**src/rtl/iopmp_pkg.sv**
```systemverilog
// Shared types for the IOPMP permission checker: access kinds, entry address
// modes, cfg byte layout and checker FSM states.
package iopmp_pkg;

   typedef enum logic [1:0] {
      ACCESS_NONE  = 2'd0,
      ACCESS_READ  = 2'd1,
      ACCESS_WRITE = 2'd2
   } iopmp_access_t;

   typedef enum logic [1:0] {
      A_OFF   = 2'd0,
      A_TOR   = 2'd1,
      A_NA4   = 2'd2,
      A_NAPOT = 2'd3
   } iopmp_amode_t;

   localparam int CFG_R    = 0;
   localparam int CFG_W    = 1;
   localparam int CFG_A_LO = 3;
   localparam int CFG_A_HI = 4;

   typedef enum logic [1:0] {
      ST_IDLE = 2'd0,
      ST_SCAN = 2'd1,
      ST_RESP = 2'd2
   } iopmp_state_t;

endpackage

```
**src/rtl/iopmp_entry_match.sv**
```systemverilog
// Combinational address match for a single IOPMP entry (OFF/TOR/NA4/NAPOT).
// Permission bits are not looked at here; the checker applies them to the winner.
module iopmp_entry_match
   import iopmp_pkg::*;
#(
   parameter int IOPMP_LEN = 54
) (
   input  logic [IOPMP_LEN-1:0] a_i,
   input  logic [IOPMP_LEN-1:0] e_i,
   input  logic [IOPMP_LEN-1:0] prev_i,
   input  logic [7:0]           cfg_i,
   output logic                 match_o
);

   localparam logic [IOPMP_LEN-1:0] ONE = IOPMP_LEN'(1);

   iopmp_amode_t         amode;
   logic [IOPMP_LEN-1:0] napot_care;
   logic                 unused_cfg;

   assign amode      = iopmp_amode_t'(cfg_i[CFG_A_HI:CFG_A_LO]);
   assign unused_cfg = ^{cfg_i[7:5], cfg_i[2:0]};

   // e ^ (e+1) covers the trailing-ones run plus the first zero: those are don't-care bits.
   assign napot_care = ~(e_i ^ (e_i + ONE));

   always_comb begin
      match_o = 1'b0;
      case (amode)
         A_OFF:   match_o = 1'b0;
         A_TOR:   match_o = (prev_i <= a_i) && (a_i < e_i);
         A_NA4:   match_o = (a_i == e_i);
         A_NAPOT: match_o = ((a_i ^ e_i) & napot_care) == '0;
         default: match_o = 1'b0;
      endcase
   end

endmodule

```
**config.mk**
```make
export PLATFORM = asap7
export DESIGN_NAME = iopmp_entry_match
export DESIGN_NICKNAME = d
export VERILOG_FILES = /design/src/rtl/iopmp_pkg.sv /design/src/rtl/iopmp_entry_match.sv
export SDC_FILE = /design/constraint.sdc
export NUM_CORES = 1
export LEC_CHECK = 0
export BUFFER_PORTS_ARGS = -buffer_cell BUFx4_ASAP7_75t_R
export CAP_MARGIN = 0
export CORE_ASPECT_RATIO = 0.75
export CORE_MARGIN = 1
export CORE_UTILIZATION = 53
export CORNER = TC
export DETAILED_ROUTE_END_ITERATION = 6
export GPL_ROUTABILITY_DRIVEN = 0
export PLACE_DENSITY = 0.88
export SYNTH_ARGS = -nofsm -noshare
export SYNTH_HDL_FRONTEND = slang
export SYNTH_SLANG_ARGS = --single-unit
export TNS_END_PERCENT = 50
```
**constraint.sdc**
```tcl
# times in ps, capacitances in fF
create_clock -name vclk -period 480
set_clock_uncertainty 15 [all_clocks]
set_input_delay 72 -clock vclk [all_inputs]
set_output_delay 72 -clock vclk [all_outputs]
set_load 10 [all_outputs]
```
==> metrics.sh, run 1 <==
CRIT_SLOWEST_CELL='AND4x2_ASAP7_75t_R'
SYN_INST=524
WIRELENGTH_UM=1740
HOLD_PATH_DEPTH=6
GRT_OVERFLOW_TOTAL=0
POST_DETAILED_PLACEMENT_HALF_PERIMETER_WIRELENGTH_UM=1550
FINAL_DESIGN_AREA_NO_FILL_UM2=82.4
AREA_GROWTH_SYN_TO_LAYOUT_PCT=43.5
CRITICAL_PATH.ENDPOINT_TYPE='output pin'
HOLD-WORST-SLACK_PS=240
MIN_PERIOD_PS=496
WORST-SETUP-PATH-TYPE='in2out'
CP_CELL_SEQUENCE='BUFx12f > AND5x2 > AND5x2 > AND4x2 > AO21x1 > AND4x2 > AND5x2 > AO32x1 > AO31x2 > BUFx6f'
ROUTE.DETAILED.VIAS_PER_INST=7.69
VIOLATED_CHECKS='negative setup slack'
FINAL.SETUP.WORST_SLACK_PS=-16.4
STORAGE_ELEMENT_AREA_UM2=0
ANTENNADIODECOUNT=0
WL_PER_CELL_UM=2.13
LARGEST_FANOUT_OF_ANY_NET_ON_THE_CRITICAL_PATH=7
DP_WORST_SETUP_SLACK_PS=-41.7
FINAL_COMMON_CELL='BUFx4_ASAP7_75t_R'
CRIT_PATH_START_KIND='primary input'
SEQ_CELLS=0
FINALSETUPTNS_PS=-16.4
MAX_FREQ_MHz=2010
PORTBUFFERS=165
CRIT_CELLS=10
PLACEMENTROWS=33
POWER.SHARE.SEQUENTIAL=0
FLOORPLAN.DIE.HEIGHT_UM=11.0
NUMBER_OF_SETUP_VIOLATIONS_IN_THE_FINAL_REPORT=1
WORST_SLEW_PIN_SLEW_PS=59.2
GLOBAL_ROUTE_WIRE_LENGTH_BEFORE_REPAIR_UM=2760
PLACED_CELL_AREA_UM2=81.1
SWSHARE=0.389
DRT_FIRST_ITER_VIOLATIONS=134
M4WIRELENGTH_UM=233
TIMING.CRITICAL_PATH.REQUIRED_PS=393
TOTAL_POWER_PER_UNIT_CELL_AREA_nW_PER_UM2=2120
VDD_IR_DROP_MAX_uV=449
POWER_FRAC_CLOCK=0
MAXSLEWVIOLCOUNT=0
OUTCOME='finished with violations'
ROUTE.TOP_LAYER_USED='M5'
GRT_MAX_DEGREE=11
WL_M2_UM=650
GRT_UTIL_ALL_LAYERS=0.133
CRITPATHTOPFAMILY='simple AND/OR/NAND/NOR gates'
GRT_PASS1_VIAS=6131
CELL_LEAKAGE_POWER_nW=72.7
DIE_AREA_UM2=155
SYN_NETS=694
DIE_EXTENT_IN_X_UM=14.0
TIMING.CRITICAL_PATH.SLOWEST_CELL_DELAY_PS=52
CTS_HOLD_BUFFERS=0
SYNTH_SEQ_AREA_SHARE=0
REPORT.FINAL.HOLD_VIOL_COUNT=0
LAYOUT-DRIVE-GT1-SHARE=0.643
DRT_FIRST_PASS_ITERS=4
PWR-SHARE-COMB=1.000
WORST_HOLD_PATH_TYPE='in2out'
SLEW_HEADROOM=0.815
RSZ0062_AT_GRT='true'
REPORT.POWER.TOTAL_mW=0.174
CRITPATHMOSTFREQUENTCELL='AND5x2_ASAP7_75t_R'
YS_WARN_COUNT=1
LAYOUT.CELLS.NON_FILLER=816
M3WIRELENGTH_UM=775
ANTENNA_LEFT=0
FINAL_CELL_MIX='155 x BUFx4_ASAP7_75t_R, 88 x INVx1_ASAP7_75t_R, 86 x XNOR2x2_ASAP7_75t_R'
SYNTH_AREA_PER_CELL_UM2=0.110
FIN_CRIT_SH=1.03
PLACEABLECOREAREA_UM2=107
NETLIST_AREA_UM2=57.5
POWER.NET_SWITCHING_mW=0.0678
FINISH.NET_COUNT=922
TOP_LEVEL_PORTS=171
CRITICAL_PATH_BUF_INV_COUNT=2
POST_SYNTH_NUM_CELL_TYPES=37
ROUTED-VIA-COUNT=6271
CRITPATHARRIVALTIME_PS=409
CLKBUF_COUNT=0
TIMING.MAX_CAP.VIOLATIONS=0
DRC=0
INITIAL_UTILIZATION=0.538
POWER.INTERNAL_mW=0.107
FINAL_CORE_UTIL=0.772
DPL.CELL_COUNT=811
-- per-layer routing --
metal,vias to the layer above,track usage
M7,-,0
M6,0,0
M5,0,0.0301
M4,94,0.0355
M3,554,0.262
M2,3192,0.312
M1,2431,-
-- cell usage after synthesis (2+ instances only) --
cell type / number / area share
AO31x2_ASAP7_75t_R: 2 / 0.0081
AND2x2_ASAP7_75t_R: 28 / 0.043
AO32x1_ASAP7_75t_R: 2 / 0.0041
AO21x1_ASAP7_75t_R: 41 / 0.062
BUFx6f_ASAP7_75t_R: 2 / 0.0051
AOI21x1_ASAP7_75t_R: 3 / 0.0061
AOI22x1_ASAP7_75t_R: 10 / 0.025
NAND2x1_ASAP7_75t_R: 9 / 0.014
OAI21x1_ASAP7_75t_R: 5 / 0.010
AND4x1_ASAP7_75t_R: 34 / 0.060
OA222x2_ASAP7_75t_R: 2 / 0.0061
OA22x2_ASAP7_75t_R: 6 / 0.015
AND5x2_ASAP7_75t_R: 4 / 0.020
MAJx2_ASAP7_75t_R: 34 / 0.078
AND4x2_ASAP7_75t_R: 25 / 0.051
NOR2x1_ASAP7_75t_R: 6 / 0.0091
OA211x2_ASAP7_75t_R: 33 / 0.067
OA21x2_ASAP7_75t_R: 11 / 0.020
AO22x1_ASAP7_75t_R: 15 / 0.034
AND3x1_ASAP7_75t_R: 21 / 0.032
XNOR2x2_ASAP7_75t_R: 86 / 0.24
OR3x1_ASAP7_75t_R: 3 / 0.0046
AND5x1_ASAP7_75t_R: 21 / 0.043
OA221x2_ASAP7_75t_R: 2 / 0.0081
INVx1_ASAP7_75t_R: 88 / 0.067
AO221x1_ASAP7_75t_R: 7 / 0.018
OR2x2_ASAP7_75t_R: 13 / 0.020
AND3x2_ASAP7_75t_R: 2 / 0.0036
-- path summary, 6_finish.rpt --
check / start / to
hold / removal: cfg_i[4] / match_o
setup / recovery: e_i[3] / match_o
-- worst min-delay path, stage by stage --
cell	delay (ps)
BUFx4_ASAP7_75t_R	20
OR3x1_ASAP7_75t_R	16
AOI21x1_ASAP7_75t_R	8
OA221x2_ASAP7_75t_R	23
AO31x2_ASAP7_75t_R	20
BUFx6f_ASAP7_75t_R	20
-- what timing repair did --
item                                    in CTS  in global routing
gates resized for setup                     19                  2
pin swaps                                   16                  6
endpoints found under the setup margin       1                  1
setup buffers                                4                  1
-- layout make-up --
class                      instances  area, um^2
fill                             538        24.4
inverter                          88        3.85
multi-input combinational        433        53.4
tap                               66        1.92
timing repair buffer             229        23.3
-- power by group through the flow --
stage | combinational (mW) | clock, mW | sequential [mW]
after floorplan | 0.0974 | 0 | 0
after global placement | 0.168 | 0 | 0
after detailed placement | 0.170 | 0 | 0
after CTS | 0.173 | 0 | 0
after global routing | 0.180 | 0 | 0
final | 0.174 | 0 | 0
-- logic make-up (layout without fill, tap and decap cells) --
logic type               after synthesis  in the layout  synth area share
AO/OA/AOI/OAI                        144            144             0.300
XOR/XNOR                              87             87             0.243
adder cells (fa/ha/maj)               34             34            0.0776
buffers and inverters                 91            317            0.0738
AND/OR/NAND/NOR                      168            168             0.306
Note: power is estimated with default switching activity, not from simulation.
==> run 2: changes to the inputs <==
Settings changed: CORE_ASPECT_RATIO 0.75 to 1.1, CORE_MARGIN 1 to 1.5, CORE_UTILIZATION 53 to 57, PLACE_DENSITY 0.88 to 0.93.
Clock period 480 ps to 595 ps, I/O delays scaled along.
==> run 2 against run 1 <==
Net effect:
- the run now ends clean
- critical endpoint unchanged
- wire length grew 1.1%
- total power shrank 25%
- non-clock buffer count shrank 64
- core utilization grew 0.45 points
- clock-buffer cell count is the same
- combinational power shrank 25%
- first-iteration DRC count shrank 17%
- cell count shrank 6.6%
- die area grew 10%
- worst hold slack gained 50 ps
- final area shrank 7.7%
- critical path type unchanged
==> metrics.sh, run 2 (synthesis gave the netlist of run 1 again) <==
ROUTED-VIA-COUNT=5944  # was 6271
ROUTE.DETAILED.VIAS_PER_INST=7.80  # was 7.69
CELL_LEAKAGE_POWER_nW=63.4  # was 72.7 nW
REPORT.FINAL.HOLD_VIOL_COUNT=0  # unchanged
DRC=0  # unchanged
TIMING.CRITICAL_PATH.REQUIRED_PS=491  # was 393 ps
HOLD_PATH_DEPTH=6  # unchanged
WL_PER_CELL_UM=2.30  # was 2.13 um
FINISH.NET_COUNT=858  # was 922
DIE_EXTENT_IN_X_UM=12.6  # was 14.0 um
WIRELENGTH_UM=1760  # was 1740 um
GRT_UTIL_ALL_LAYERS=0.116  # was 0.133
FINALSETUPTNS_PS=0  # was -16.4 ps
TOTAL_POWER_PER_UNIT_CELL_AREA_nW_PER_UM2=1710  # was 2120 nW/um^2
MAX_FREQ_MHz=1770
NUMBER_OF_SETUP_VIOLATIONS_IN_THE_FINAL_REPORT=0  # was 1
FIN_CRIT_SH=0.947
AREA_GROWTH_SYN_TO_LAYOUT_PCT=32.5  # was 43.5%
STORAGE_ELEMENT_AREA_UM2=0  # unchanged
GRT-BUSIEST-LAYER='M3'  # was M2
RSZ0062_AT_GRT='false'  # was true
GRT_OVERFLOW_TOTAL=0  # unchanged
ANTENNA_LEFT=0  # unchanged
POWER_FRAC_CLOCK=0  # about the same
SLEW_HEADROOM=0.812  # was 0.815
SEQ_CELLS=0  # unchanged
PLACEMENTROWS=38  # was 33
GRT_PASS1_VIAS=5779  # was 6131
TIMING.MAX_CAP.VIOLATIONS=0  # unchanged
POST_DETAILED_PLACEMENT_HALF_PERIMETER_WIRELENGTH_UM=1570  # was 1550 um
USE_M3=0.263  # was 0.262
HOLDCRITSTARTPOINT='cfg_i[4]'  # unchanged
POST_CTS.RESIZED_INSTANCES=0  # was 19
CRITPATHARRIVALTIME_PS=459  # was 409 ps
VDD_IR_DROP_MAX_uV=596  # was 449 uV
PLACED_CELL_AREA_UM2=76.1  # was 81.1 um^2
WORST_HOLD_PATH_TYPE='in2out'  # unchanged
LAYOUT-DRIVE-GT1-SHARE=0.606  # was 0.643
MAXSLEWVIOLCOUNT=0  # unchanged
DRT_FIRST_ITER_VIOLATIONS=111  # was 134
GROUTE.LAYER.M2.USAGE=0.230  # was 0.312
PWR-SHARE-COMB=1.000  # about the same
FINAL_COMMON_CELL='BUFx4_ASAP7_75t_R'  # unchanged
TOP_LEVEL_PORTS=171  # unchanged
MULTIINPUTGATEAREA_UM2=53.2  # was 53.4 um^2
FINAL_CELL_MIX='165 x BUFx4_ASAP7_75t_R, 88 x INVx1_ASAP7_75t_R, 86 x XNOR2x2_ASAP7_75t_R'  # was 155 x BUFx4_ASAP7_75t_R, 88 x INVx1_ASAP7_75t_R, 86 x XNOR2x2_ASAP7_75t_R
POSTCTSSETUPBUFFERS=0  # was 4
DRT_FIRST_PASS_ITERS=4  # unchanged
WORST_SLEW_PIN_SLEW_PS=60.1  # was 59.2 ps
PLACEABLECOREAREA_UM2=98.1  # was 107 um^2
DIE_AREA_UM2=170  # was 155 um^2
FLOORPLAN.DIE.HEIGHT_UM=13.5  # was 11.0 um
CRIT_PATH_START_KIND='primary input'  # unchanged
ANTENNADIODECOUNT=0  # unchanged
CTS_HOLD_BUFFERS=0  # unchanged
LAYOUT_FILLER_CELL_COUNT=521  # was 538
HOLDPATHEND='match_o'  # unchanged
OUTCOME='finished clean'  # was finished with violations
SWSHARE=0.403  # was 0.389
POWER.NET_SWITCHING_mW=0.0526  # was 0.0678 mW
CLKBUF_COUNT=0  # unchanged
WORST-SETUP-PATH-TYPE='in2out'  # unchanged
POWER.SHARE.SEQUENTIAL=0  # about the same
INITIAL_UTILIZATION=0.586  # was 0.538
CRITICAL_PATH.ENDPOINT_TYPE='output pin'  # unchanged
POWER.INTERNAL_mW=0.0779  # was 0.107 mW
MIN_PERIOD_PS=563
GLOBALROUTEM4UTIL=0.0280  # was 0.0355
FINAL_DESIGN_AREA_NO_FILL_UM2=76.1  # was 82.4 um^2
LARGEST_FANOUT_OF_ANY_NET_ON_THE_CRITICAL_PATH=8  # was 7
GLOBAL_ROUTE_WIRE_LENGTH_BEFORE_REPAIR_UM=2700  # was 2760 um
GRT_MAX_DEGREE=13  # was 11
PORTBUFFERS=165  # unchanged
[run 2: layout make-up]
| cell class | instances | area share |
|---|---|---|
| well taps | 76 | 0.0291 |
| multi-input cells | 433 | 0.699 |
| repair buffers | 165 | 0.221 |
| inverters | 88 | 0.0506 |
[run 2: worst max path at each step]
stage | startpoint | endpoint | slack [ps] | depth (start not counted)
after floorplan | e_i[9] | match_o | 84 | 9
after global placement | e_i[4] | match_o | 38 | 10
after detailed placement | e_i[4] | match_o | 37 | 10
after CTS | e_i[4] | match_o | 36 | 10
after global routing | e_i[4] | match_o | 28 | 10
final | e_i[4] | match_o | 32 | 10
[run 2: critical path: stages]
cell and delay, ps:
BUFx4_ASAP7_75t_R 24, AND5x2_ASAP7_75t_R 48, AND5x2_ASAP7_75t_R 53, AND4x2_ASAP7_75t_R 53, AND5x1_ASAP7_75t_R 44, OA22x2_ASAP7_75t_R 25
AND5x2_ASAP7_75t_R 31, AO32x1_ASAP7_75t_R 27, AO31x2_ASAP7_75t_R 25, BUFx4_ASAP7_75t_R 34
[run 2: power by group through the flow]
stage               Clock (mW)  Sequential (mW)  Combinational, mW
finish                       0                0              0.131
global route                 0                0              0.135
CTS                          0                0              0.130
detailed placement           0                0              0.129
global placement             0                0              0.128
floorplan                    0                0             0.0786
[run 2: stage by stage]
stage	std cells	hold slack [ps]	power [mW]	util	worst slack, ps
final	762	290	0.131	0.776	31.5
after global routing	762	293	0.135	0.776	28.3
after CTS	762	291	0.130	0.776	35.6
after detailed placement	762	291	0.129	0.776	36.7
after global placement	762	290	0.128	0.776	38.1
after floorplan	524	241	0.0786	-	83.5
[run 2: metal layers]
metal	wire length (um)	part of all wire	vias to the layer above
M7	0	0	-
M3	883	0.50	513
M2	559	0.32	3042
M1	-	-	2303
M4	203	0.12	86
M5	110	0.063	0
M6	0	0	0
==> run 3: changes to the inputs <==
--- a/constraint.sdc
+++ b/constraint.sdc
@@ -5,2 +5,2 @@
 set_output_delay 89.25 -clock vclk [all_outputs]
-set_load 10 [all_outputs]
+set_load 0.5 [all_outputs]
==> run 3 against run 2 <==
Net effect:
- critical path depth did not move
- clock-buffer cell count did not move
- cell count did not move
- sequential share of layout area did not move
- non-clock buffer count did not move
- setup slack improved by 13 ps
- wire length rose by 0.17%
- via count barely moved
- worst hold slack got worse by 12 ps
- critical endpoint unchanged
- highest routed layer unchanged
==> metrics.sh, run 3 (synthesis gave the netlist of run 1 again) <==
OUTCOME='finished clean'  # unchanged
PLACEABLECOREAREA_UM2=98.1  # unchanged
PLACEMENTROWS=38  # unchanged
VDD_IR_DROP_MAX_uV=584  # was 596 uV
GRT_PASS1_VIAS=5743  # was 5779
INITIAL_UTILIZATION=0.586  # unchanged
FINAL_CELL_MIX='165 x BUFx4_ASAP7_75t_R, 88 x INVx1_ASAP7_75t_R, 86 x XNOR2x2_ASAP7_75t_R'  # unchanged
CELL_LEAKAGE_POWER_nW=63.4  # unchanged
POSTCTSSETUPBUFFERS=0  # unchanged
SLEW_HEADROOM=0.808  # was 0.812
CRITPATHARRIVALTIME_PS=446  # was 459 ps
REPORT.POWER.TOTAL_mW=0.130  # was 0.131 mW
LAYOUT-DRIVE-GT1-SHARE=0.606  # unchanged
TOP_LEVEL_PORTS=171  # unchanged
MAXSLEWVIOLCOUNT=0  # unchanged
POST_DETAILED_PLACEMENT_HALF_PERIMETER_WIRELENGTH_UM=1570  # about the same
CRIT_PATH_START_KIND='primary input'  # unchanged
WL_PER_CELL_UM=2.31  # was 2.30 um
GLOBAL_ROUTE_WIRE_LENGTH_BEFORE_REPAIR_UM=2740  # was 2700 um
FINALSETUPTNS_PS=0  # unchanged
DRC=0  # unchanged
GRT_OVERFLOW_TOTAL=0  # unchanged
TIMING.MAX_CAP.VIOLATIONS=0  # unchanged
PORTBUFFERS=165  # unchanged
ANTENNA_LEFT=0  # unchanged
WORST_HOLD_PATH_TYPE='in2out'  # unchanged
TOTAL_POWER_PER_UNIT_CELL_AREA_nW_PER_UM2=1710  # about the same
CRIT_SLOWEST_CELL='AND4x2_ASAP7_75t_R'  # unchanged
DRT_FIRST_PASS_ITERS=4  # unchanged
DIE_AREA_UM2=170  # unchanged
MAX_FREQ_MHz=1820  # was 1770 MHz
CRITICAL_PATH.STARTPOINT='e_i[4]'  # unchanged
NUMBER_OF_SETUP_VIOLATIONS_IN_THE_FINAL_REPORT=0  # unchanged
CRITPATHMOSTFREQUENTCELL='AND5x2_ASAP7_75t_R'  # unchanged
ANTENNADIODECOUNT=0  # unchanged
CLKBUF_COUNT=0  # unchanged
DRT_FIRST_ITER_VIOLATIONS=176  # was 111
FIN_CRIT_SH=0.924  # was 0.947
MIN_PERIOD_PS=550  # was 563 ps
ROUTE.DETAILED.VIAS_PER_INST=7.80  # about the same
GRT-BUSIEST-LAYER='M3'  # unchanged
CRITICAL_PATH.ENDPOINT_TYPE='output pin'  # unchanged
GROUTE.LAYER.M2.USAGE=0.234  # was 0.230
CTS_HOLD_BUFFERS=0  # unchanged
CP_CELL_SEQUENCE='BUFx4 > AND5x2 > AND5x2 > AND4x2 > AND5x1 > OA22x2 > AND5x2 > AO32x1 > AO31x2 > BUFx4'  # unchanged
POST_CTS.RESIZED_INSTANCES=0  # unchanged
GRT_MAX_DEGREE=13  # unchanged
TIMING.CRITICAL_PATH.SLOWEST_CELL_DELAY_PS=54  # was 53 ps
REPORT.FINAL.HOLD_VIOL_COUNT=0  # unchanged
WORST-SETUP-PATH-TYPE='in2out'  # unchanged
AREA_GROWTH_SYN_TO_LAYOUT_PCT=32.5  # unchanged
GRT_UTIL_ALL_LAYERS=0.118  # was 0.116
WORST_SLEW_PIN_SLEW_PS=61.5  # was 60.1 ps
WIRELENGTH_UM=1760  # about the same
USE_M3=0.264  # was 0.263
TIMING.CRITICAL_PATH.REQUIRED_PS=491  # about the same
RSZ0062_AT_GRT='false'  # unchanged
FLOORPLAN.DIE.HEIGHT_UM=13.5  # unchanged
MULTIINPUTGATEAREA_UM2=53.2  # unchanged
LAYOUT_FILLER_CELL_COUNT=538  # was 521
ROUTED-VIA-COUNT=5947  # was 5944
DIE_EXTENT_IN_X_UM=12.6  # unchanged
STORAGE_ELEMENT_AREA_UM2=0  # unchanged
FINISH.NET_COUNT=858  # unchanged
FINAL_COMMON_CELL='BUFx4_ASAP7_75t_R'  # unchanged
LARGEST_FANOUT_OF_ANY_NET_ON_THE_CRITICAL_PATH=8  # unchanged
GLOBALROUTEM4UTIL=0.0307  # was 0.0280
SEQ_CELLS=0  # unchanged
HOLDCRITSTARTPOINT='a_i[22]'  # was cfg_i[4]
-- run 3: area by class of cell --
type | instances | share of cell area
inverters | 88 | 0.0506
repair buffers | 165 | 0.221
multi-input cells | 433 | 0.699
well taps | 76 | 0.0291
-- run 3: path summary, 6_finish.rpt --
| check | end | slack [ps] | cells after the start |
|---|---|---|---|
| worst min-delay path | match_o | 279 | 6 |
| worst max-delay path | match_o | 45 | 10 |
-- run 3: worst max-delay path: cells and delay by family --
family | cells | cell delay [ps]
AO/OA/AOI/OAI | 3 | 77
AND/OR/NAND/NOR | 5 | 229
buffers and inverters | 2 | 46
-- run 3: metrics by stage --
stage | instances | utilization | area (um^2) | hold slack (ps) | setup WS [ps]
CTS | 762 | 0.776 | 76.1 | 279 | 47.6
detailed placement | 762 | 0.776 | 76.1 | 278 | 48.2
global route | 762 | 0.776 | 76.1 | 282 | 40.5
finish | 762 | 0.776 | 76.1 | 279 | 45.0
global placement | 762 | 0.776 | 76.1 | 278 | 50.2
floorplan | 524 | - | 57.5 | 224 | 106
-- run 3: layer usage --
metal  up-vias  wire length, um
M6           0                0
M2        3065              572
M5           0              113
M1        2303                -
M4         104              185
M3         475              888
M7           -                0
-- run 3: report_power, final --
part / total (mW) / internal [mW] / leakage, nW / switching [mW]
registers: 0 / 0 / 0 / 0
clock network: 0 / 0 / 0 / 0
logic: 0.130 / 0.0779 / 63.4 / 0.0522
total: 0.130 / 0.0779 / 63.4 / 0.0522
